## src/rtl/ll_pkg.sv

```systemverilog
// Shared types and sizing for the linked-list free-pointer manager.
package ll_pkg;
   localparam int PTR_W = 4;
   localparam int DEPTH = 2**PTR_W;

   typedef enum logic {
      ST_INIT,
      ST_RUN
   } state_t;
endpackage

```

## src/rtl/ll_free_list_if.sv

```systemverilog
// Free/alloc handshake and status bundle of ll_free_list.
interface ll_free_list_if;
   import ll_pkg::*;

   logic [PTR_W-1:0] in_ptr;
   logic             in_ptr_vld;
   logic             in_ptr_rdy;
   logic             alloc_req;
   logic [PTR_W-1:0] alloc_ptr;
   logic             alloc_vld;
   logic [PTR_W:0]   free_cnt;
   logic             empty;
   logic             init_done;
   logic             err_dbl_free;
   logic             err_alloc;

   modport master (
      output in_ptr, in_ptr_vld, alloc_req,
      input  in_ptr_rdy, alloc_ptr, alloc_vld, free_cnt,
      input  empty, init_done, err_dbl_free, err_alloc
   );

   modport slave (
      input  in_ptr, in_ptr_vld, alloc_req,
      output in_ptr_rdy, alloc_ptr, alloc_vld, free_cnt,
      output empty, init_done, err_dbl_free, err_alloc
   );
endinterface

```

## src/rtl/ll_next_ram.sv

```systemverilog
// Next-pointer RAM: one synchronous write port, one combinational read port.
module ll_next_ram
   import ll_pkg::*;
(
   input  logic             clk,
   input  logic             i_we,
   input  logic [PTR_W-1:0] i_waddr,
   input  logic [PTR_W-1:0] i_wdata,
   input  logic [PTR_W-1:0] i_raddr,
   output logic [PTR_W-1:0] o_rdata
);
   logic [PTR_W-1:0] r_mem [DEPTH];

   always_ff @(posedge clk) begin
      if (i_we) r_mem[i_waddr] <= i_wdata;
   end

   assign o_rdata = r_mem[i_raddr];
endmodule

```

## src/rtl/ll_free_list.sv

```systemverilog
// Free-pointer manager: unused nodes form a singly linked list in ll_next_ram.
module ll_free_list
   import ll_pkg::*;
(
   input  logic          clk,
   input  logic          rst,
   ll_free_list_if.slave bus
);
   state_t             r_state;
   state_t             w_state_nxt;
   logic [PTR_W-1:0]   r_init_idx;
   logic [PTR_W-1:0]   r_head;
   logic [PTR_W-1:0]   r_tail;
   logic [PTR_W:0]     r_free_cnt;
   logic [DEPTH-1:0]   r_used;
   logic [PTR_W-1:0]   r_alloc_ptr;
   logic               r_alloc_vld;
   logic               r_err_dbl;
   logic               r_err_alloc;

   logic               w_run;
   logic               w_init;
   logic               w_last;
   logic               w_cnt0;
   logic               w_cnt1;
   logic               w_alloc;
   logic               w_alloc_err;
   logic               w_free_try;
   logic               w_free;
   logic               w_dbl;
   logic               w_we;
   logic [PTR_W-1:0]   w_waddr;
   logic [PTR_W-1:0]   w_wdata;
   logic [PTR_W-1:0]   w_next_rd;
   logic [PTR_W-1:0]   w_head_nxt;
   logic [PTR_W-1:0]   w_tail_nxt;
   logic [PTR_W:0]     w_cnt_nxt;

   assign w_run  = (r_state == ST_RUN);
   assign w_init = (r_state == ST_INIT);
   assign w_last = (r_init_idx == PTR_W'(DEPTH-1));
   assign w_cnt0 = (r_free_cnt == '0);
   assign w_cnt1 = (r_free_cnt == (PTR_W+1)'(1));

   assign w_alloc     = w_run && bus.alloc_req && !w_cnt0;
   assign w_alloc_err = w_run && bus.alloc_req && w_cnt0;
   assign w_free_try  = w_run && bus.in_ptr_vld;
   assign w_free      = w_free_try && r_used[bus.in_ptr];
   assign w_dbl       = w_free_try && !r_used[bus.in_ptr];

   assign w_we    = w_init || w_free;
   assign w_waddr = w_init ? r_init_idx : r_tail;
   assign w_wdata = w_init ? r_init_idx + 1'b1 : bus.in_ptr;

   ll_next_ram u_next_ram (
      .clk     (clk),
      .i_we    (w_we),
      .i_waddr (w_waddr),
      .i_wdata (w_wdata),
      .i_raddr (r_head),
      .o_rdata (w_next_rd)
   );

   always_ff @(posedge clk or posedge rst) begin
      if (rst) r_state <= ST_INIT;
      else     r_state <= w_state_nxt;
   end

   always_comb begin
      w_state_nxt = r_state;
      unique case (r_state)
         ST_INIT: if (w_last) w_state_nxt = ST_RUN;
         ST_RUN:  w_state_nxt = ST_RUN;
         default: w_state_nxt = ST_INIT;
      endcase
   end

   // A lone remaining node (or none) makes the freed pointer the new head;
   // its stale next entry must not be followed.
   always_comb begin
      w_head_nxt = r_head;
      w_tail_nxt = r_tail;
      w_cnt_nxt  = r_free_cnt;
      if (w_init) begin
         if (w_last) begin
            w_head_nxt = '0;
            w_tail_nxt = PTR_W'(DEPTH-1);
            w_cnt_nxt  = (PTR_W+1)'(DEPTH);
         end
      end else begin
         if (w_alloc) w_head_nxt = w_next_rd;
         if (w_free) begin
            w_tail_nxt = bus.in_ptr;
            if (w_cnt0 || (w_alloc && w_cnt1))
               w_head_nxt = bus.in_ptr;
         end
         unique case (1'b1)
            w_free && !w_alloc: w_cnt_nxt = r_free_cnt + 1'b1;
            w_alloc && !w_free: w_cnt_nxt = r_free_cnt - 1'b1;
            default:            w_cnt_nxt = r_free_cnt;
         endcase
      end
   end

   always_ff @(posedge clk or posedge rst) begin
      if (rst) begin
         r_init_idx  <= '0;
         r_head      <= '0;
         r_tail      <= PTR_W'(DEPTH-1);
         r_free_cnt  <= '0;
         r_used      <= '0;
         r_alloc_ptr <= '0;
         r_alloc_vld <= 1'b0;
         r_err_dbl   <= 1'b0;
         r_err_alloc <= 1'b0;
      end else begin
         if (w_init) r_init_idx <= r_init_idx + 1'b1;
         r_head      <= w_head_nxt;
         r_tail      <= w_tail_nxt;
         r_free_cnt  <= w_cnt_nxt;
         r_alloc_vld <= w_alloc;
         r_err_dbl   <= w_dbl;
         r_err_alloc <= w_alloc_err;
         if (w_alloc) begin
            r_alloc_ptr    <= r_head;
            r_used[r_head] <= 1'b1;
         end
         if (w_free) r_used[bus.in_ptr] <= 1'b0;
      end
   end

   // empty is qualified with RUN so every output reads 0 straight out of reset.
   assign bus.in_ptr_rdy   = w_run;
   assign bus.init_done    = w_run;
   assign bus.empty        = w_run && w_cnt0;
   assign bus.alloc_ptr    = r_alloc_ptr;
   assign bus.alloc_vld    = r_alloc_vld;
   assign bus.free_cnt     = r_free_cnt;
   assign bus.err_dbl_free = r_err_dbl;
   assign bus.err_alloc    = r_err_alloc;
endmodule
```

## src/flat_wrapper.sv

```systemverilog
// flat-port wrapper written by rule: the top's interface ports become plain ports
module ll_free_list_flat import ll_pkg::*;
  (clk, rst, bus_in_ptr, bus_in_ptr_vld, bus_alloc_req, bus_in_ptr_rdy, bus_alloc_ptr, bus_alloc_vld, bus_free_cnt, bus_empty, bus_init_done, bus_err_dbl_free, bus_err_alloc);
  ll_free_list_if bus_i ();
  input  logic clk;
  input  logic rst;
  input wire logic [$bits(bus_i.in_ptr)-1:0] bus_in_ptr;
  input wire logic [$bits(bus_i.in_ptr_vld)-1:0] bus_in_ptr_vld;
  input wire logic [$bits(bus_i.alloc_req)-1:0] bus_alloc_req;
  output wire logic [$bits(bus_i.in_ptr_rdy)-1:0] bus_in_ptr_rdy;
  output wire logic [$bits(bus_i.alloc_ptr)-1:0] bus_alloc_ptr;
  output wire logic [$bits(bus_i.alloc_vld)-1:0] bus_alloc_vld;
  output wire logic [$bits(bus_i.free_cnt)-1:0] bus_free_cnt;
  output wire logic [$bits(bus_i.empty)-1:0] bus_empty;
  output wire logic [$bits(bus_i.init_done)-1:0] bus_init_done;
  output wire logic [$bits(bus_i.err_dbl_free)-1:0] bus_err_dbl_free;
  output wire logic [$bits(bus_i.err_alloc)-1:0] bus_err_alloc;
  assign bus_i.in_ptr = bus_in_ptr;
  assign bus_i.in_ptr_vld = bus_in_ptr_vld;
  assign bus_i.alloc_req = bus_alloc_req;
  assign bus_in_ptr_rdy = bus_i.in_ptr_rdy;
  assign bus_alloc_ptr = bus_i.alloc_ptr;
  assign bus_alloc_vld = bus_i.alloc_vld;
  assign bus_free_cnt = bus_i.free_cnt;
  assign bus_empty = bus_i.empty;
  assign bus_init_done = bus_i.init_done;
  assign bus_err_dbl_free = bus_i.err_dbl_free;
  assign bus_err_alloc = bus_i.err_alloc;
  ll_free_list u_core (.clk(clk), .rst(rst), .bus(bus_i));
endmodule
```

## config.mk

```make
export PLATFORM = asap7
export DESIGN_NAME = ll_free_list_flat
export DESIGN_NICKNAME = d
export VERILOG_FILES = /design/src/rtl/ll_pkg.sv /design/src/rtl/ll_free_list_if.sv /design/src/rtl/ll_next_ram.sv /design/src/rtl/ll_free_list.sv /design/src/flat_wrapper.sv
export SDC_FILE = /design/constraint.sdc
export NUM_CORES = 1
export LEC_CHECK = 0
export BUFFER_PORTS_ARGS = -buffer_cell BUFx2_ASAP7_75t_R
export CAP_MARGIN = 25
export CORE_ASPECT_RATIO = 0.9
export CORE_MARGIN = 3
export CORE_UTILIZATION = 56
export CORNER = WC
export DETAILED_ROUTE_END_ITERATION = 8
export PLACE_DENSITY = 0.8
export SETUP_SLACK_MARGIN = 15.0
export SKIP_LAST_GASP = 1
export SYNTH_ARGS = -nofsm -noshare
export SYNTH_HDL_FRONTEND = slang
export SYNTH_SLANG_ARGS = --single-unit
```

## constraint.sdc

```tcl
# times in ps, capacitances in fF
create_clock -name clk -period 840 [get_ports clk]
set_input_delay 42 -clock clk [delete_from_list [all_inputs] [get_ports clk]]
set_output_delay 42 -clock clk [all_outputs]
set_load 2 [all_outputs]
```

## asap7_excerpts/config.mk

```make
# Excerpt of asap7/config.mk
# A value set with ?= is a default, which the design's own settings replace.
export DONT_USE_CELLS          = *x1p*_ASAP7* *xp*_ASAP7*
export DONT_USE_CELLS          += SDF* ICG*
export IO_PLACER_H             ?= M4
export IO_PLACER_V             ?= M5
export MIN_ROUTING_LAYER       ?= M2
export MIN_CLK_ROUTING_LAYER   ?= M4
export MAX_ROUTING_LAYER       ?= M7
```

## asap7_excerpts/tech.lef

```lef
# Excerpt of asap7/lef/asap7_tech_1x_201209.lef
LAYER M2
  TYPE ROUTING ;
  DIRECTION HORIZONTAL ;
  WIDTH 0.018 ;
  PITCH 0.045 0.036 ;
END M2
LAYER M3
  TYPE ROUTING ;
  DIRECTION VERTICAL ;
  PITCH 0.036 ;
  WIDTH 0.018 ;
END M3
LAYER M4
  TYPE ROUTING ;
  DIRECTION HORIZONTAL ;
  PITCH 0.048 ;
  WIDTH 0.024 ;
END M4
LAYER M5
  TYPE ROUTING ;
  DIRECTION VERTICAL ;
  PITCH 0.048 ;
  WIDTH 0.024 ;
END M5
LAYER M6
  TYPE ROUTING ;
  DIRECTION HORIZONTAL ;
  PITCH 0.064 ;
  WIDTH 0.032 ;
END M6
LAYER M7
  TYPE ROUTING ;
  DIRECTION VERTICAL ;
  PITCH 0.064 ;
  WIDTH 0.032 ;
  TYPE ROUTING ;
  DIRECTION VERTICAL ;
END M7
# Excerpt of asap7/lef/asap7sc7p5t_28_R_1x_220121a.lef
SITE asap7sc7p5t
  CLASS CORE ;
  SIZE 0.054 BY 0.270 ;
END asap7sc7p5t
```

## asap7_excerpts/setRC.tcl

```tcl
# Excerpt of asap7/setRC.tcl
# Resistance in kohm and capacitance in fF, per um of wire. Final timing uses extracted values instead.
set_layer_rc -layer M2 -resistance 4.62311E-02 -capacitance 1.84542E-01
set_layer_rc -layer M3 -resistance 3.63251E-02 -capacitance 1.53955E-01
set_layer_rc -layer M4 -resistance 2.03083E-02 -capacitance 1.89434E-01
set_layer_rc -layer M5 -resistance 1.93005E-02 -capacitance 1.71593E-01
set_layer_rc -layer M6 -resistance 1.18619E-02 -capacitance 1.76146E-01
set_layer_rc -layer M7 -resistance 1.25311E-02 -capacitance 1.47030E-01
set_wire_rc -signal -resistance 3.23151E-02 -capacitance 1.73323E-01
set_wire_rc -clock -resistance 5.13971E-02 -capacitance 1.44549E-01
```

## asap7_excerpts/cells.lib

```liberty
/* Parts of the Liberty data used for synthesis and timing (excerpt, values as in the source).
   Cells: for some kinds of gate, the type with the most total area after synthesis (run 1). It also
   covers part of the worst setup path after synthesis (run 1). Some of that path's arcs have their
   delay table, in full. Of an arc's conditions, only those that set its delay on the path are kept.
   Units and nominal conditions, the same in each file, are given once. Everything else is left out.
   */
/* asap7/lib/NLDM/asap7sc7p5t_AO_RVT_SS_nldm_211120.lib.gz */
library (asap7sc7p5t_AO_RVT_SS_nldm_211120) {
  delay_model : table_lookup;
  capacitive_load_unit (1,ff);
  leakage_power_unit : "1pW";
  time_unit : "1ps";
  voltage_unit : "1V";
  nom_temperature : 100;
  nom_voltage : 0.63;
  operating_conditions (PVT_0P63V_100C) {
    process : 1;
    temperature : 100;
    voltage : 0.63;
  }
  lu_table_template (delay_template_7x7_x1) {
    variable_1 : input_net_transition;
    variable_2 : total_output_net_capacitance;
  }
  cell (AO211x2_ASAP7_75t_R) {
    area : 0.23328;
    pin (Y) {
      direction : output;
      function : "(A1 * A2) + (B) + (C)";
      timing () {
        related_pin : "B";
        timing_sense : positive_unate;
        timing_type : combinational;
        when : "(A1 * !A2 * !C)";
        cell_fall (delay_template_7x7_x1) {
          index_1 ("5, 10, 20, 40, 80, 160, 320");
          index_2 ("1.44, 2.88, 5.76, 11.52, 23.04, 46.08, 92.16");
          values ( \
            "35.876, 41.1644, 49.8298, 64.9408, 93.3564, 149.324, 260.918", \
            "37.1013, 42.3927, 51.0607, 66.174, 94.5916, 150.559, 262.155", \
            "39.3848, 44.6761, 53.3469, 68.4621, 96.8848, 152.865, 264.461", \
            "43.812, 49.0911, 57.7385, 72.9043, 101.383, 157.41, 268.964", \
            "50.2559, 55.7782, 64.7459, 80.1327, 108.658, 164.621, 276.218", \
            "58.5988, 64.4609, 73.7845, 89.5074, 118.319, 174.535, 286.151", \
            "67.6088, 73.982, 83.7287, 100.062, 128.949, 185.407, 297.313" \
          );
        }
      }
    }
    pin (A1) {
      direction : input;
      capacitance : 0.843544;
      rise_capacitance : 0.834482;
      fall_capacitance : 0.843544;
    }
    pin (A2) {
      direction : input;
      capacitance : 0.793978;
      rise_capacitance : 0.789468;
      fall_capacitance : 0.793978;
    }
    pin (B) {
      direction : input;
      capacitance : 0.768002;
      rise_capacitance : 0.759513;
      fall_capacitance : 0.768002;
    }
    pin (C) {
      direction : input;
      capacitance : 0.807729;
      rise_capacitance : 0.807729;
      fall_capacitance : 0.805662;
    }
  }
}
/* asap7/lib/NLDM/asap7sc7p5t_OA_RVT_SS_nldm_211120.lib.gz */
library (asap7sc7p5t_OA_RVT_SS_nldm_211120) {
  lu_table_template (delay_template_7x7_x1) {
    variable_1 : input_net_transition;
    variable_2 : total_output_net_capacitance;
  }
  cell (OA211x2_ASAP7_75t_R) {
    area : 0.11664;
    pin (Y) {
      direction : output;
      function : "(A1 * B * C) + (A2 * B * C)";
      timing () {
        related_pin : "B";
        timing_sense : positive_unate;
        timing_type : combinational;
        when : "(A1 * A2 * C)";
        cell_fall (delay_template_7x7_x1) {
          index_1 ("5, 10, 20, 40, 80, 160, 320");
          index_2 ("1.44, 2.88, 5.76, 11.52, 23.04, 46.08, 92.16");
          values ( \
            "52.6754, 58.8834, 68.6641, 84.8274, 114.046, 170.411, 282.341", \
            "54.3689, 60.5942, 70.3764, 86.6268, 115.854, 172.225, 284.156", \
            "57.5715, 63.7942, 73.5612, 89.8033, 119.07, 175.448, 287.356", \
            "64.5959, 70.8144, 80.6286, 96.8584, 126.142, 182.533, 294.458", \
            "79.7972, 85.8514, 95.6142, 111.83, 141.093, 197.478, 309.389", \
            "105.545, 112.206, 122.343, 138.857, 168.102, 224.511, 336.308", \
            "141.372, 148.87, 160.256, 177.742, 207.79, 264.297, 376.009" \
          );
        }
      }
      timing () {
        related_pin : "B";
        timing_sense : positive_unate;
        timing_type : combinational;
        when : "(A1 * !A2 * C)";
        cell_fall (delay_template_7x7_x1) {
          index_1 ("5, 10, 20, 40, 80, 160, 320");
          index_2 ("1.44, 2.88, 5.76, 11.52, 23.04, 46.08, 92.16");
          values ( \
            "52.4219, 58.8562, 68.9501, 85.4971, 114.969, 171.462, 283.368", \
            "54.1305, 60.556, 70.6417, 87.2095, 116.692, 173.154, 285.092", \
            "57.3654, 63.7964, 73.8898, 90.4312, 119.921, 176.41, 288.323", \
            "64.431, 70.8505, 80.9167, 97.4909, 126.978, 183.451, 295.398", \
            "79.6547, 86.0383, 96.0934, 112.694, 142.186, 198.692, 310.617", \
            "105.228, 112.094, 122.645, 139.552, 169.202, 225.684, 337.525", \
            "140.861, 148.63, 160.467, 178.607, 209.026, 265.777, 377.52" \
          );
        }
      }
    }
    pin (A1) {
      direction : input;
      capacitance : 0.452518;
      rise_capacitance : 0.450054;
      fall_capacitance : 0.452518;
    }
    pin (A2) {
      direction : input;
      capacitance : 0.481403;
      rise_capacitance : 0.481403;
      fall_capacitance : 0.480953;
    }
    pin (B) {
      direction : input;
      capacitance : 0.364942;
      rise_capacitance : 0.364942;
      fall_capacitance : 0.359935;
    }
    pin (C) {
      direction : input;
      capacitance : 0.375156;
      rise_capacitance : 0.375156;
      fall_capacitance : 0.368269;
    }
  }
  cell (OA21x2_ASAP7_75t_R) {
    area : 0.10206;
    leakage_power () {
      value : 2495.68;
    }
    pin (Y) {
      direction : output;
      function : "(A1 * B) + (A2 * B)";
    }
    pin (A1) {
      direction : input;
      capacitance : 0.513005;
      rise_capacitance : 0.508331;
      fall_capacitance : 0.513005;
    }
    pin (A2) {
      direction : input;
      capacitance : 0.542924;
      rise_capacitance : 0.542924;
      fall_capacitance : 0.542145;
    }
    pin (B) {
      direction : input;
      capacitance : 0.531608;
      rise_capacitance : 0.531608;
      fall_capacitance : 0.525547;
    }
  }
}
/* asap7/lib/NLDM/asap7sc7p5t_SEQ_RVT_SS_nldm_220123.lib */
library (asap7sc7p5t_SEQ_RVT_SS_nldm_220123) {
  cell (DFFHQNx1_ASAP7_75t_R) {
    area : 0.2916;
    leakage_power () {
      value : 3148.24;
    }
    pin (QN) {
      direction : output;
      function : "IQN";
    }
    pin (CLK) {
      direction : input;
      capacitance : 0.446638;
      rise_capacitance : 0.446567;
      fall_capacitance : 0.446638;
    }
    pin (D) {
      direction : input;
      capacitance : 0.524726;
      rise_capacitance : 0.524726;
      fall_capacitance : 0.518657;
    }
    ff (IQN,IQNN) {
      clocked_on : "CLK";
      next_state : "!D";
    }
  }
}
/* asap7/lib/NLDM/asap7sc7p5t_SIMPLE_RVT_SS_nldm_211120.lib.gz */
library (asap7sc7p5t_SIMPLE_RVT_SS_nldm_211120) {
  lu_table_template (delay_template_7x7_x1) {
    variable_1 : input_net_transition;
    variable_2 : total_output_net_capacitance;
  }
  cell (NAND2x1_ASAP7_75t_R) {
    area : 0.08748;
    leakage_power () {
      value : 1019.9;
    }
    pin (Y) {
      direction : output;
      function : "(!A) + (!B)";
    }
    pin (A) {
      direction : input;
      capacitance : 0.924899;
      rise_capacitance : 0.924899;
      fall_capacitance : 0.89242;
    }
    pin (B) {
      direction : input;
      capacitance : 0.924444;
      rise_capacitance : 0.924352;
      fall_capacitance : 0.924444;
    }
  }
  cell (OR4x1_ASAP7_75t_R) {
    area : 0.10206;
    pin (Y) {
      direction : output;
      function : "(A) + (B) + (C) + (D)";
      timing () {
        related_pin : "B";
        timing_sense : positive_unate;
        timing_type : combinational;
        cell_fall (delay_template_7x7_x1) {
          index_1 ("5, 10, 20, 40, 80, 160, 320");
          index_2 ("0.72, 1.44, 2.88, 5.76, 11.52, 23.04, 46.08");
          values ( \
            "53.5933, 59.8954, 70.001, 86.7188, 116.28, 172.637, 284.142", \
            "54.46, 60.7786, 70.8689, 87.5914, 117.189, 173.514, 285.011", \
            "56.2461, 62.5703, 72.6589, 89.3761, 118.943, 175.312, 286.807", \
            "60.2463, 66.5584, 76.6712, 93.4106, 122.963, 179.326, 290.829", \
            "68.0551, 74.5163, 84.7357, 101.497, 131.176, 187.468, 298.966", \
            "79.5323, 86.1476, 96.8014, 114.194, 144.554, 201.183, 312.567", \
            "98.5122, 105.698, 116.668, 134.674, 165.344, 222.549, 334.694" \
          );
        }
      }
    }
    pin (A) {
      direction : input;
      capacitance : 0.553988;
      rise_capacitance : 0.553988;
      fall_capacitance : 0.55117;
    }
    pin (B) {
      direction : input;
      capacitance : 0.50988;
      rise_capacitance : 0.503481;
      fall_capacitance : 0.50988;
    }
    pin (C) {
      direction : input;
      capacitance : 0.505853;
      rise_capacitance : 0.497947;
      fall_capacitance : 0.505853;
    }
    pin (D) {
      direction : input;
      capacitance : 0.524946;
      rise_capacitance : 0.515291;
      fall_capacitance : 0.524946;
    }
  }
}
```

# [After elaboration in Yosys (flattened, before gate mapping)]
# Memories as Yosys holds them, arrays and structs flattened.
# Index checks and enable logic that the tools add are counted.
[word_totals] register_bits=41 n_memories=1 elab_cells=73 mem_bits_rw=64 inputBits=8
[classes] reduce_logical=22 n_eq_ne=4 order_cmp=4 n_addsub=3 bitwise=4 n_mux=25
[memory_table] memory="u_core.u_next_ram.r_mem" words=16 width=4 read_ports=1 rd_ports_with_merged_regs=0 write_ports=1 line="ll_next_ram.sv:12" source="logic [PTR_W-1:0] r_mem [DEPTH];"
[ops] cell="$mux W4" count=10
[ops] cell="$mux W16" count=2
[ops] cell="$and A16 B16 Y16" count=1
[ops] cell="$not A16 Y16" count=1
[ops] cell="$or A16 B16 Y16" count=1
[ops] cell="$logic_and A1 B1 Y1" count=12
[ops] cell="$lt A4 B5 Y1 const B" count=2
[ops] cell="$mux W5" count=2
[ops] cell="$pmux W5 S2" count=1
[ops] cell="$demux W1 S4" count=2
[ops] cell="$ge A4 B1 Y1 const B" count=2
[ops] cell="$mux W1" count=6
[ops] cell="$add A5 B1 Y5 const B" count=1
[ops] cell="$eq A5 B1 Y1 const B" count=1
[ops] cell="$logic_not A5 Y1" count=1
[ops] cell="$sub A5 B1 Y5 const B" count=1
[ops] cell="$add A4 B1 Y4 const B" count=1
[ops] cell="$bmux W1 S4" count=1
[ops] cell="$eq A4 B4 Y1 const B" count=1
[ops] cell="$logic_not A1 Y1" count=4
[ops] cell="$reduce_and A2 Y1" count=2
[ops] cell="$ne A3 B3 Y1 const B" count=1
[ops] cell="$logic_or A1 B1 Y1" count=2
[ops] cell="$ne A2 B2 Y1 const B" count=1
[ops] cell="other kinds (3)" count=3

# [Logic depth before layout (Yosys ltp)]
# Gate-level depths: netlist (run 1).
[logic_depth] ltp_word=8 mapped_depth=12

# [Modules after synthesis]
# Synthesis (run 1) repeated with hierarchy kept, for this count alone.
[hier_totals] cells_unflattened=679 hier_area_um2=88.296
[by_module_without_submodules] module="ll_next_ram" cells_each=362 area_each_um2=46.554 seq_area_each_um2=18.662 instances=1
[by_module_without_submodules] module="ll_free_list" cells_each=317 area_each_um2=41.743 seq_area_each_um2=15.542 instances=1

# [Worst setup path before layout (run 1)]
# OpenSTA, ideal clock, no wires.
[synth_timing] path_type="reg-to-reg" from="reg u_core.r_used[13]" to="reg u_core.r_free_cnt[4] (netlist: u_core.bus.free_cnt[4])" t_required_ps=800.0 path_stages_with_launch=10 synth_period_minus_slack_ps=502.3 slack_ps=337.7 arrival_time_ps=462.3 path_cell_list="DFFASRHQNx1 > AND2x4 > AO211x2 > OA211x2 > OR4x1 > BUFx6f > AO21x1 > OA211x2 > OA21x2 > OAI22x1"
[synth_via] elab_chain_cells=7 elab_cells_between_ends=10 classes_between="eq/ne: 1; mux: 4; reduce/logical: 5"
[synth_rtl] element="from (decl)" line="ll_free_list.sv:15" source="logic [DEPTH-1:0] r_used;"
[synth_rtl] element="from (signal assigned)" line="ll_free_list.sv:111" source="r_used <= '0;"
[synth_rtl] element="from (signal, indexed assignment)" line="ll_free_list.sv:126" source="r_used[r_head] <= 1'b1;"
[synth_rtl] element="from (signal, indexed assignment)" line="ll_free_list.sv:128" source="if (w_free) r_used[bus.in_ptr] <= 1'b0;"
[synth_rtl] element="$bmux W1 S4 *" line="ll_free_list.sv:48" source="assign w_free = w_free_try && r_used[bus.in_ptr];"
[synth_rtl] element="$mux W1 (not written as such) *" line="ll_free_list.sv:48"
[synth_rtl] element="$logic_and A1 B1 Y1 *" line="ll_free_list.sv:48"
[synth_rtl] element="$logic_not A1 Y1" line="ll_free_list.sv:99" source="w_alloc && !w_free: w_cnt_nxt = r_free_cnt - 1'b1;"
[synth_rtl] element="$logic_and A1 B1 Y1" line="ll_free_list.sv:99"
[synth_rtl] element="$pmux W5 S2 / $ne A3 B3 Y1 (equally long branches)"
[synth_rtl] element="$mux W5 / $reduce_and A2 Y1 (equally long branches)"
[synth_rtl] element="to (signal assigned)" line="ll_free_list.sv:120" source="r_free_cnt <= w_cnt_nxt;"
[synth_rtl] element="to (decl)" line="ll_free_list.sv:14" source="logic [PTR_W:0] r_free_cnt;"
# Mark *: on every way between the ends. The rest lies on a longest branch, timed or not. The select of a mux whose other input is x is not followed.
# A chain may end at the register's enable or synchronous reset.

# [Worst setup path in the final report (run 1)]
[layout_timing] from="reg u_core.r_free_cnt[2] (netlist: u_core.bus.free_cnt[2])" to="reg u_core.r_free_cnt[3] (netlist: u_core.bus.free_cnt[3])"
[layout_via] elab_chain_cells=7 elab_cells_between_ends=12 classes_between="add/sub: 2; eq/ne: 1; mux: 2; reduce/logical: 7"
[layout_rtl] element="branches (longest 7 deep; another with $sub A5 B1 Y5)"
# Parallel ways; which one is timed is not known.

# [The excerpt's cells in the synthesized netlist (run 1)]
[synth_cell_usage] cell_type="DFFHQNx1" count=64 total_area_um2=18.662
[synth_cell_usage] cell_type="NAND2x1" count=90 total_area_um2=7.873
[synth_cell_usage] cell_type="OA21x2" count=59 total_area_um2=6.022
[synth_cell_usage] cell_type="OA211x2" count=51 total_area_um2=5.949
[synth_cell_usage] cell_type="AO211x2" count=1 total_area_um2=0.233
[synth_cell_usage] cell_type="OR4x1" count=1 total_area_um2=0.102
[synth_cell_usage] cell_type="types not in the excerpt (31)" count=406 total_area_um2=48.478
[synth_cell_usage] cell_type="total" count=672 total_area_um2=87.320

# [Cell delays on the worst setup path before layout (run 1)]
# OpenSTA, ideal clock, no wires.
[synth_path_start] path_type="reg-to-reg" launch_clock_arrival_ps=0.0
[synth_arcs] cell_type="DFFASRHQNx1" arc="CLK -> QN" edges="rise -> fall" in_slew_ps=0.0 fanout=2 output_load_fF=1.83 cell_delay_ps=91.6
[synth_arcs] cell_type="AND2x4" arc="A -> Y" edges="fall -> fall" in_slew_ps=48.9 fanout=1 output_load_fF=0.77 cell_delay_ps=40.4
[synth_arcs] cell_type="AO211x2" arc="B -> Y" edges="fall -> fall" in_slew_ps=10.9 fanout=1 output_load_fF=0.36 cell_delay_ps=33.3
[synth_arcs] cell_type="OA211x2" arc="B -> Y" edges="fall -> fall" in_slew_ps=11.8 fanout=2 output_load_fF=1.45 cell_delay_ps=55.0
[synth_arcs] cell_type="OR4x1" arc="B -> Y" edges="fall -> fall" in_slew_ps=24.6 fanout=1 output_load_fF=1.12 cell_delay_ps=60.7
[synth_arcs] cell_type="BUFx6f" arc="A -> Y" edges="fall -> fall" in_slew_ps=26.8 fanout=7 output_load_fF=5.10 cell_delay_ps=33.7
[synth_arcs] cell_type="AO21x1" arc="A1 -> Y" edges="fall -> fall" in_slew_ps=16.2 fanout=1 output_load_fF=0.36 cell_delay_ps=30.5
[synth_arcs] cell_type="OA211x2" arc="B -> Y" edges="fall -> fall" in_slew_ps=13.2 fanout=4 output_load_fF=3.74 cell_delay_ps=64.6
[synth_arcs] cell_type="OA21x2" arc="B -> Y" edges="fall -> fall" in_slew_ps=36.2 fanout=1 output_load_fF=1.12 cell_delay_ps=35.0
[synth_arcs] cell_type="OAI22x1" arc="A2 -> Y" edges="fall -> rise" in_slew_ps=16.5 fanout=1 output_load_fF=0.53 cell_delay_ps=17.4
[synth_path_end] arrival_time_ps=462.3 t_required_ps=800.0 slack_ps=337.7

==> impl_metrics.toml, run 1 <==
[logic_synthesis]
synth_top_area_share_pct = 21.4
synth_seq_cells = 105
synthDistinctLibCells = 37
synth_top_area_cell = "DFFHQNx1"
syn_area_um2 = 87.3
syn_area_per_cell_um2 = 0.130
ys_warn_count = 1
synth.yosys.seq_area_share_pct = 39.2
synthTopCellsByArea = "DFFHQNx1 21%, DFFASRHQNx1 18%, NAND2x1 9.0%, OA21x2 6.9%, OA211x2 6.8%"
synth_cells = 672

[floorplanning]
start_util_pct = 58.7
die_x_um = 19.2
die_h_um = 17.8
rows = 42
core_area_um2 = 149
die_area_um2 = 342
design.portCount = 23

[place]
place_hpwl_um = 1250
place_inst = 780
placed_cell_area_um2 = 89.3
gp_congestion = 0.575
io_buffer_count = 22

[worst_setup_path]
critPathCapture = "u_core.bus.free_cnt[3]"
path_depth = 9
crit_path_start = "u_core.bus.free_cnt[2]"
path_buf_inv = 2
endpoint_kind = "register"
r2r_cells = 9
worstReg2RegEnd = "u_core.bus.free_cnt[3]"
critical_path.cell_chain = "AND2x2, AND4x1, OR3x1, BUFx2, OR2x2, INVx1, AO33x2, OAI21x1, AO21x1"
path_class = "register to register"
reg2reg_from = "u_core.bus.free_cnt[2]"
cpLargestDelayFamily = "simple AND/OR/NAND/NOR gates"
ff2ff_setup_slack_ps = 260
arrival_ps = 651
cp_slowest_cell = "DFFASRHQNx1"
cp.required_ps = 911
cp_max_fo = 20
max_stage_delay_ps = 134
cp-start-kind = "register"

[cells_and_area]
mostFrequentLayoutCells = "90 x NAND2x1, 64 x DFFHQNx1, 59 x INVx1, 59 x AND2x2, 59 x OA21x2"
stdcell_count = 804
area_growth_pct = 4.77
num_antenna_cells = 0
layout_commonest_cell = "NAND2x1"
nets = 723
layout-drive-gt1-share_pct = 34.4
post-route-util_pct = 61.5
finalInstanceArea_um2 = 91.5

[timing]
tightestPinTransition_ps = 246
slew_headroom_pct = 23.1
fmax_ghz = 1.72
rsz0062_at_grt = "no"
fin_crit_ps = 580
setup_tns_ps = 0
hold_violations = 0
drv_slew = 0
finalClockSkew_ps = 8.47
fin_crit_sh_pct = 69.1
setup_viol = 0

[global_route]
grt_pass1_vias = 5351
grt_pass1_wl_um = 2700
grt_use_total_pct = 5.96
grt_overflow = 0
grt_max_degree = 45

[detailed_routing]
antenna_left = 0
vias = 6043
vias_per_cell = 7.52
detail_route.wirelength_um = 1710
firstDrtPassIters = 4
first_iter_violations = 163
drc = 0
wl_per_cell_um = 2.12

[pwr]
vdd_drop_max_mv = 2.01
p_leak_nw = 983
finalPower_mw = 0.556
power_density_mw_per_mm2 = 6080

[outcome]
status = "finished clean"

[cts]
cts_root_buf = "BUFx4"
clk_latency_ps = 101
cts_resized = 0
path_clk_slew_ps = 46
cts_sinks = 105
cts_tree = "built"
cts-buffers-inserted = 9
htreeDepth = 3
ctsLongestPathBuffers = 2

[job]
maxCapViolCount = 0

[hold_path]
min_from = "bus_in_ptr[2]"
hold_path.class = "primary input to register"
-- metrics by stage --
stage	hold WS, ps	setup WS, ps
6_report	4.88	260
5_1_grt	0.148	241
4_1_cts	1.20	267
3_5_place_dp	75.7	265
3_3_place_gp	74.7	276
2_1_floorplan	43.7	338
-- cell type report --
cell class / instances / area, um^2
Clock inverter: 4 / 0.335
Inverter: 63 / 2.81
Timing Repair Buffer: 37 / 2.71
Sequential cell: 105 / 34.2
Fill cell: 784 / 57.3
Tie cell: 41 / 1.79
Clock buffer: 12 / 1.24
Multi-Input combinational cell: 458 / 45.9
Tap cell: 84 / 2.45
-- routing by layer --
metal	part of all wire, %	GRT usage [%]	wire [um]
M3	48	11.4	821
M7	0	0	0
M5	2.1	1.32	35
M6	0	0	0
M4	11	1.67	193
M2	38	14.5	654
-- sequential cells by signal, indices dropped and copies added, names as in the netlist --
| signal | flops |
|---|---|
| u_core.r_used | 16 |
| u_core.u_next_ram.r_mem | 64 |
| u_core.bus.alloc_vld | 1 |
| u_core.r_head | 4 |
| u_core.bus.in_ptr_rdy | 1 |
| u_core.bus.err_alloc | 1 |
| u_core.r_tail | 4 |
| u_core.bus.err_dbl_free | 1 |
| u_core.bus.free_cnt | 5 |
| u_core.r_init_idx | 4 |
| u_core.bus.alloc_ptr | 4 |
-- synth_stat cells (all sizes together) --
library cell and number:
NAND2 91, NAND3 2, OA211 51, AND2 61
OR3 24, OAI21 29, AO22 1, AND4 4
AOI21 32, TIEHI 1, AOI211 2, NOR2 22
BUF 45, INV 63, AND3 12, AO32 5
OR2 6, DFFASRHQN 41, AO21 43, AO211 1
AO33 1, XOR2 2, OAI22 1, OR4 1
OA22 1, OA21 59, XNOR2 5, DFFHQN 64
AO221 2
-- worst min path at each step --
stage | end | slack (ps) | cells after the start
after global placement | u_core.bus.err_alloc | 75 | 2
after CTS | u_core.bus.err_dbl_free | 1 | 3
after floorplan | u_core.bus.err_alloc | 44 | 1
after global routing | u_core.bus.err_dbl_free | 0.1 | 3
after detailed placement | u_core.bus.err_alloc | 76 | 2
final | u_core.bus.err_dbl_free | 5 | 3
-- power by group --
group	total (mW)	internal [mW]	switching [mW]
logic	0.251	0.130	0.120
registers	0.245	0.202	0.0430
clock network	0.0598	0.0220	0.0378
total	0.556	0.354	0.201
-- worst register-to-register path, stage delays in order, from the launching register on --
cell	delay, ps
DFFASRHQNx1	134
AND2x2	59
AND4x1	57
OR3x1	39
BUFx2	80
OR2x2	55
INVx1	12
AO33x2	60
OAI21x1	20
AO21x1	35
-- what timing repair did --
action / CTS / global route
hold buffers: 8 / 0
hold endpoints to repair: 19 / 0
setup buffers: 0 / 0
endpoints found under the setup margin: 0 / 0
-- kinds of logic after synthesis --
logic type      after synthesis  share of synthesized area, %
compound gates              228                          28.5
simple gates                223                          22.8
buf+inv                     108                          8.16
flops                       105                          39.2
xor+xnor                      7                          1.29
other cells                   1                        0.0501
Note: power is estimated with default switching activity, not from simulation.
==> run 2: changes to the inputs <==
==> constraint.sdc (replaced) <==
# times in ps, capacitances in fF
create_clock -name clk -period 607 [get_ports clk]
set_input_delay 30.35 -clock clk [delete_from_list [all_inputs] [get_ports clk]]
set_output_delay 30.35 -clock clk [all_outputs]
set_load 2 [all_outputs]
==> impl_metrics.toml, run 2 (synthesis gave the netlist of run 1 again) <==
[outcome]
status = "finished clean"

[cells_and_area]
area_growth_pct = 6.81
final-seq-area_um2 = 34.2
largest_reg_flops = 64
fillers = 797
layout-drive-gt1-share_pct = 35.7
post-route-util_pct = 62.7
mostFrequentLayoutCells = "90 x NAND2x1, 64 x DFFHQNx1, 59 x INVx1, 59 x AND2x2, 59 x OA21x2"
nets = 737
largest-register = "u_core.u_next_ram.r_mem"
num_antenna_cells = 0
multi_input_area_um2 = 45.9
layout_commonest_cell = "NAND2x1"

[floorplanning]
rows = 42
die_area_um2 = 342
start_util_pct = 58.7
die_x_um = 19.2
die_h_um = 17.8
core_area_um2 = 149
design.portCount = 23

[cts]
cts_setup_buffers = 0
ctsLongestPathBuffers = 2
htreeDepth = 3
clk_latency_ps = 102
cts_sinks = 105
cts_resized = 0
hold_buffers = 12
cts_root_buf = "BUFx4"
path_clk_slew_ps = 50
cts_tree = "built"
cts-buffers-inserted = 9

[timing]
setup_tns_ps = 0
setup_viol = 0
tightestPinTransition_ps = 195
fin_crit_sh_pct = 91.3
hold_violations = 0
fmax_ghz = 1.80
drv_slew = 0
rsz0062_at_grt = "no"
fin_crit_ps = 554
finalClockSkew_ps = 9.99
slew_headroom_pct = 39.0

[pwr]
p_leak_nw = 1010
power_density_mw_per_mm2 = 8450
vdd_drop_max_mv = 2.65

[hold_path]
hold_path.class = "primary input to register"
holdPathStages = 3
min_from = "bus_in_ptr[3]"
hold_end = "u_core.r_tail[3]"

[place]
gp_congestion = 0.581
io_buffer_count = 22
place_hpwl_um = 1290

[detailed_routing]
wl_per_cell_um = 2.14
vias_per_cell = 7.57
detail_route.wirelength_um = 1750
firstDrtPassIters = 4
vias = 6195
antenna_left = 0
drc = 0
first_iter_violations = 120

[worst_setup_path]
worstReg2RegEnd = "u_core.bus.free_cnt[2]"
endpoint_kind = "register"
arrival_ps = 631
ff2ff_setup_slack_ps = 53
cp.required_ps = 684
path_class = "register to register"
reg2reg_from = "u_core.r_used[13]"
cp_max_fo = 24
r2r_cells = 8
cp-start-kind = "register"

[global_route]
m4_usage_pct = 1.72
grt_pass1_vias = 5574
use_m2_pct = 14.8
grt_overflow = 0
grt_use_total_pct = 6.12
grt_max_degree = 42
grt_util_m3_pct = 11.6
grt_pass1_wl_um = 2770
top_usage_layer = "M2"

[job]
maxCapViolCount = 0
[run 2: changes by cell type in the layout (fill, tap and decap cells not counted), sizes merged]
cell | before | now
BUF | 49 | 62
CKINVDC | 0 | 1
[run 2: worst max-delay path by stage]
stage	start	end	slack (ps)	depth (start not counted)
final	u_core.r_used[13]	u_core.bus.free_cnt[2]	53	8
after global routing	u_core.r_used[13]	u_core.bus.free_cnt[2]	43	8
after CTS	u_core.r_used[13]	u_core.bus.free_cnt[2]	59	8
after floorplan	u_core.r_used[13]	u_core.bus.free_cnt[4]	105	9
after global placement	bus_in_ptr[0]	u_core.bus.free_cnt[2]	59	9
after detailed placement	bus_in_ptr[0]	u_core.bus.free_cnt[2]	47	9
[run 2: area by class of cell]
type / instances / share of cell area [%]
Tap cell: 84 / 2.63
Sequential cell: 105 / 36.7
Inverter: 63 / 3.02
Timing Repair Buffer: 51 / 4.25
Clock inverter: 5 / 0.719
Clock buffer: 11 / 1.53
Multi-Input combinational cell: 458 / 49.3
Tie cell: 41 / 1.92
[run 2: where the power goes]
group	switching (mW)	leakage [nW]	internal [mW]
clock network	0.0566	33.2	0.0391
registers	0.0514	302	0.279
logic	0.178	680	0.183
total	0.286	1010	0.502
[run 2: worst max-delay path: stages, from the launching register on]
cell and delay [ps]:
DFFASRHQNx1 112, AND2x4 42, AO211x2 34, OA211x2 58, NOR2x1 26, AO22x2 96, XNOR2x2 84, OAI21x1 27
AO221x1 48
[run 2: through the flow]
step | total power [mW] | cells | hold slack [ps] | worst slack, ps | instance area, um^2
after CTS | 0.786 | 816 | 3.18 | 58.6 | 93.0
after global routing | 0.814 | 818 | 1.38 | 42.9 | 93.3
after detailed placement | 0.695 | 788 | 64.6 | 46.7 | 90.0
final | 0.788 | 818 | 6.34 | 53.0 | 93.3
after global placement | 0.690 | 788 | 63.2 | 58.6 | 90.0
after floorplan | 0.648 | 712 | 32.0 | 105 | 89.1
[run 2: layer usage]
metal | routed length, um | up-vias
M7 | 0 | -
M6 | 4 | 0
M5 | 45 | 2
M4 | 187 | 43
M3 | 826 | 398
M2 | 682 | 3419
M1 | - | 2333
==> run 3: changes to the inputs <==
--- a/config.mk
+++ b/config.mk
@@ -13,6 +13,7 @@
 export CORNER = WC
 export DETAILED_ROUTE_END_ITERATION = 8
 export PLACE_DENSITY = 0.8
+export RECOVER_POWER = 50
 export SETUP_SLACK_MARGIN = 15.0
 export SKIP_LAST_GASP = 1
 export SYNTH_ARGS = -nofsm -noshare
==> impl_metrics.toml, run 3 (synthesis gave the netlist of run 1 again) <==
[pwr]
p_sw_mw = 0.285
p_leak_nw = 1010
vdd_drop_max_mv = 2.65
clkPwrFrac_pct = 12.1
switching_share_pct = 36.2
p_seq_share_pct = 42.0
p_comb_share_pct = 45.8
power_density_mw_per_mm2 = 8460
internal_power_mw = 0.501

[cts]
cts_setup_buffers = 0
cts_root_buf = "BUFx4"
cts_resized = 0
ctsLongestPathBuffers = 2
htreeDepth = 3
clk_latency_ps = 102
cts-buffers-inserted = 9
path_clk_slew_ps = 49
cts_tree = "built"
cts_sinks = 105

[cells_and_area]
post-route-util_pct = 62.6
area_growth_pct = 6.68
final-seq-area_um2 = 34.2
finalInstanceArea_um2 = 93.2
layout_commonest_cell = "NAND2x1"
nets = 737
largest-register = "u_core.u_next_ram.r_mem"
num_antenna_cells = 0
layout-drive-gt1-share_pct = 35.4
mostFrequentLayoutCells = "90 x NAND2x1, 64 x DFFHQNx1, 61 x INVx1"
fillers = 802
largest_reg_flops = 64
multi_input_area_um2 = 45.9

[place]
place_hpwl_um = 1290
io_buffer_count = 22
gp_congestion = 0.581
placed_cell_area_um2 = 90.0

[global_route]
grt_max_degree = 42
grt_pass1_vias = 5574
grt_overflow = 0
grt_use_total_pct = 6.12
grt_pass1_wl_um = 2770

[floorplanning]
die_x_um = 19.2
die_h_um = 17.8
core_area_um2 = 149
die_area_um2 = 342
start_util_pct = 58.7
design.portCount = 23
rows = 42

[timing]
setup_viol = 0
fin_crit_ps = 558
finalClockSkew_ps = 9.53
hold_violations = 0
setup_tns_ps = 0
fin_crit_sh_pct = 92.0
fmax_ghz = 1.79
slew_headroom_pct = -2.64
holdWs_ps = 6.85
drv_slew = 24
rsz0062_at_grt = "no"
tightestPinTransition_ps = 328

[worst_setup_path]
endpoint_kind = "register"
cp.required_ps = 682
path_class = "register to register"
cp_max_fo = 8
arrival_ps = 633
cp-start-kind = "register"

[detailed_routing]
detail_route.wirelength_um = 1750
antenna_left = 0
firstDrtPassIters = 4
wl_per_cell_um = 2.13
vias_per_cell = 7.60
vias = 6215
first_iter_violations = 122
drc = 0

[hold_path]
hold_path.class = "primary input to register"

[job]
maxCapViolCount = 0

[outcome]
status = "finished, violations left"
violations = "slew limit"
[run 3: cell count changes in the layout (fill, tap and decap cells not counted)]
cell / delta
AND2x2: +1
INVx1: +2
INVx2: -2
AND2x4: -1
BUFx2: +2
BUFx3: -2
[run 3: repair_timing]
action | in CTS | in global routing
hold buffers | 12 | 0
setup endpoints to repair | 0 | 0
hold endpoints to repair | 35 | 0
[run 3: area by class of cell]
| class | instances | area share [%] |
|---|---|---|
| flip-flops and latches | 105 | 36.7 |
| well taps | 84 | 2.63 |
| multi-input cells | 458 | 49.3 |
| repair buffers | 51 | 4.23 |
| inverters | 63 | 2.99 |
| tie cells | 41 | 1.93 |
| clock buffers | 11 | 1.53 |
| clock inverters | 5 | 0.720 |
[run 3: critical path, stage by stage, from the launching register on]
cell         delay, ps
DFFASRHQNx1        112
AND2x4              42
AO211x2             34
OA211x2             58
OR4x1               90
AND2x2              68
AO33x2              74
OAI21x1             19
AO21x1              34
[run 3: path summary, 6_finish.rpt]
check,start,endpoint,slack [ps],cells after the start
max,u_core.r_used[13],u_core.bus.free_cnt[3],49,8
min,bus_in_ptr[3],u_core.r_tail[3],7,3
max reg2reg,u_core.r_used[13],u_core.bus.free_cnt[3],49,8
min reg2reg,u_core.u_next_ram.r_mem[9][0],u_core.u_next_ram.r_mem[9][0],77,1
max in group asynchronous,rst,u_core.r_used[7],349,5
min in group asynchronous,rst,u_core.r_head[0],60,4
[run 3: per-stage QoR]
stage | power, mW | instances | setup slack [ps]
2_1_floorplan | 0.648 | 712 | 105
3_3_place_gp | 0.690 | 788 | 58.6
3_5_place_dp | 0.695 | 788 | 46.7
4_1_cts | 0.786 | 816 | 58.6
5_1_grt | 0.813 | 818 | 40.7
6_report | 0.788 | 818 | 48.7
[run 3: power by group through the flow]
stage	registers [mW]	clock network, mW	logic, mW
after floorplan	0.327	0	0.321
after global placement	0.337	0	0.353
after detailed placement	0.338	0	0.356
after CTS	0.331	0.0959	0.359
after global routing	0.336	0.0999	0.378
final	0.331	0.0956	0.361
[run 3: routing by layer]
layer / vias to the layer above / GRT usage [%] / routed length, um / part of all wire [%]
M1: 2333 / - / - / -
M2: 3424 / 14.8 / 676 / 39
M3: 413 / 11.6 / 827 / 47
M4: 43 / 1.72 / 193 / 11
M5: 2 / 1.61 / 45 / 2.6
M6: 0 / 0 / 4 / 0.23
M7: - / 0 / 0 / 0
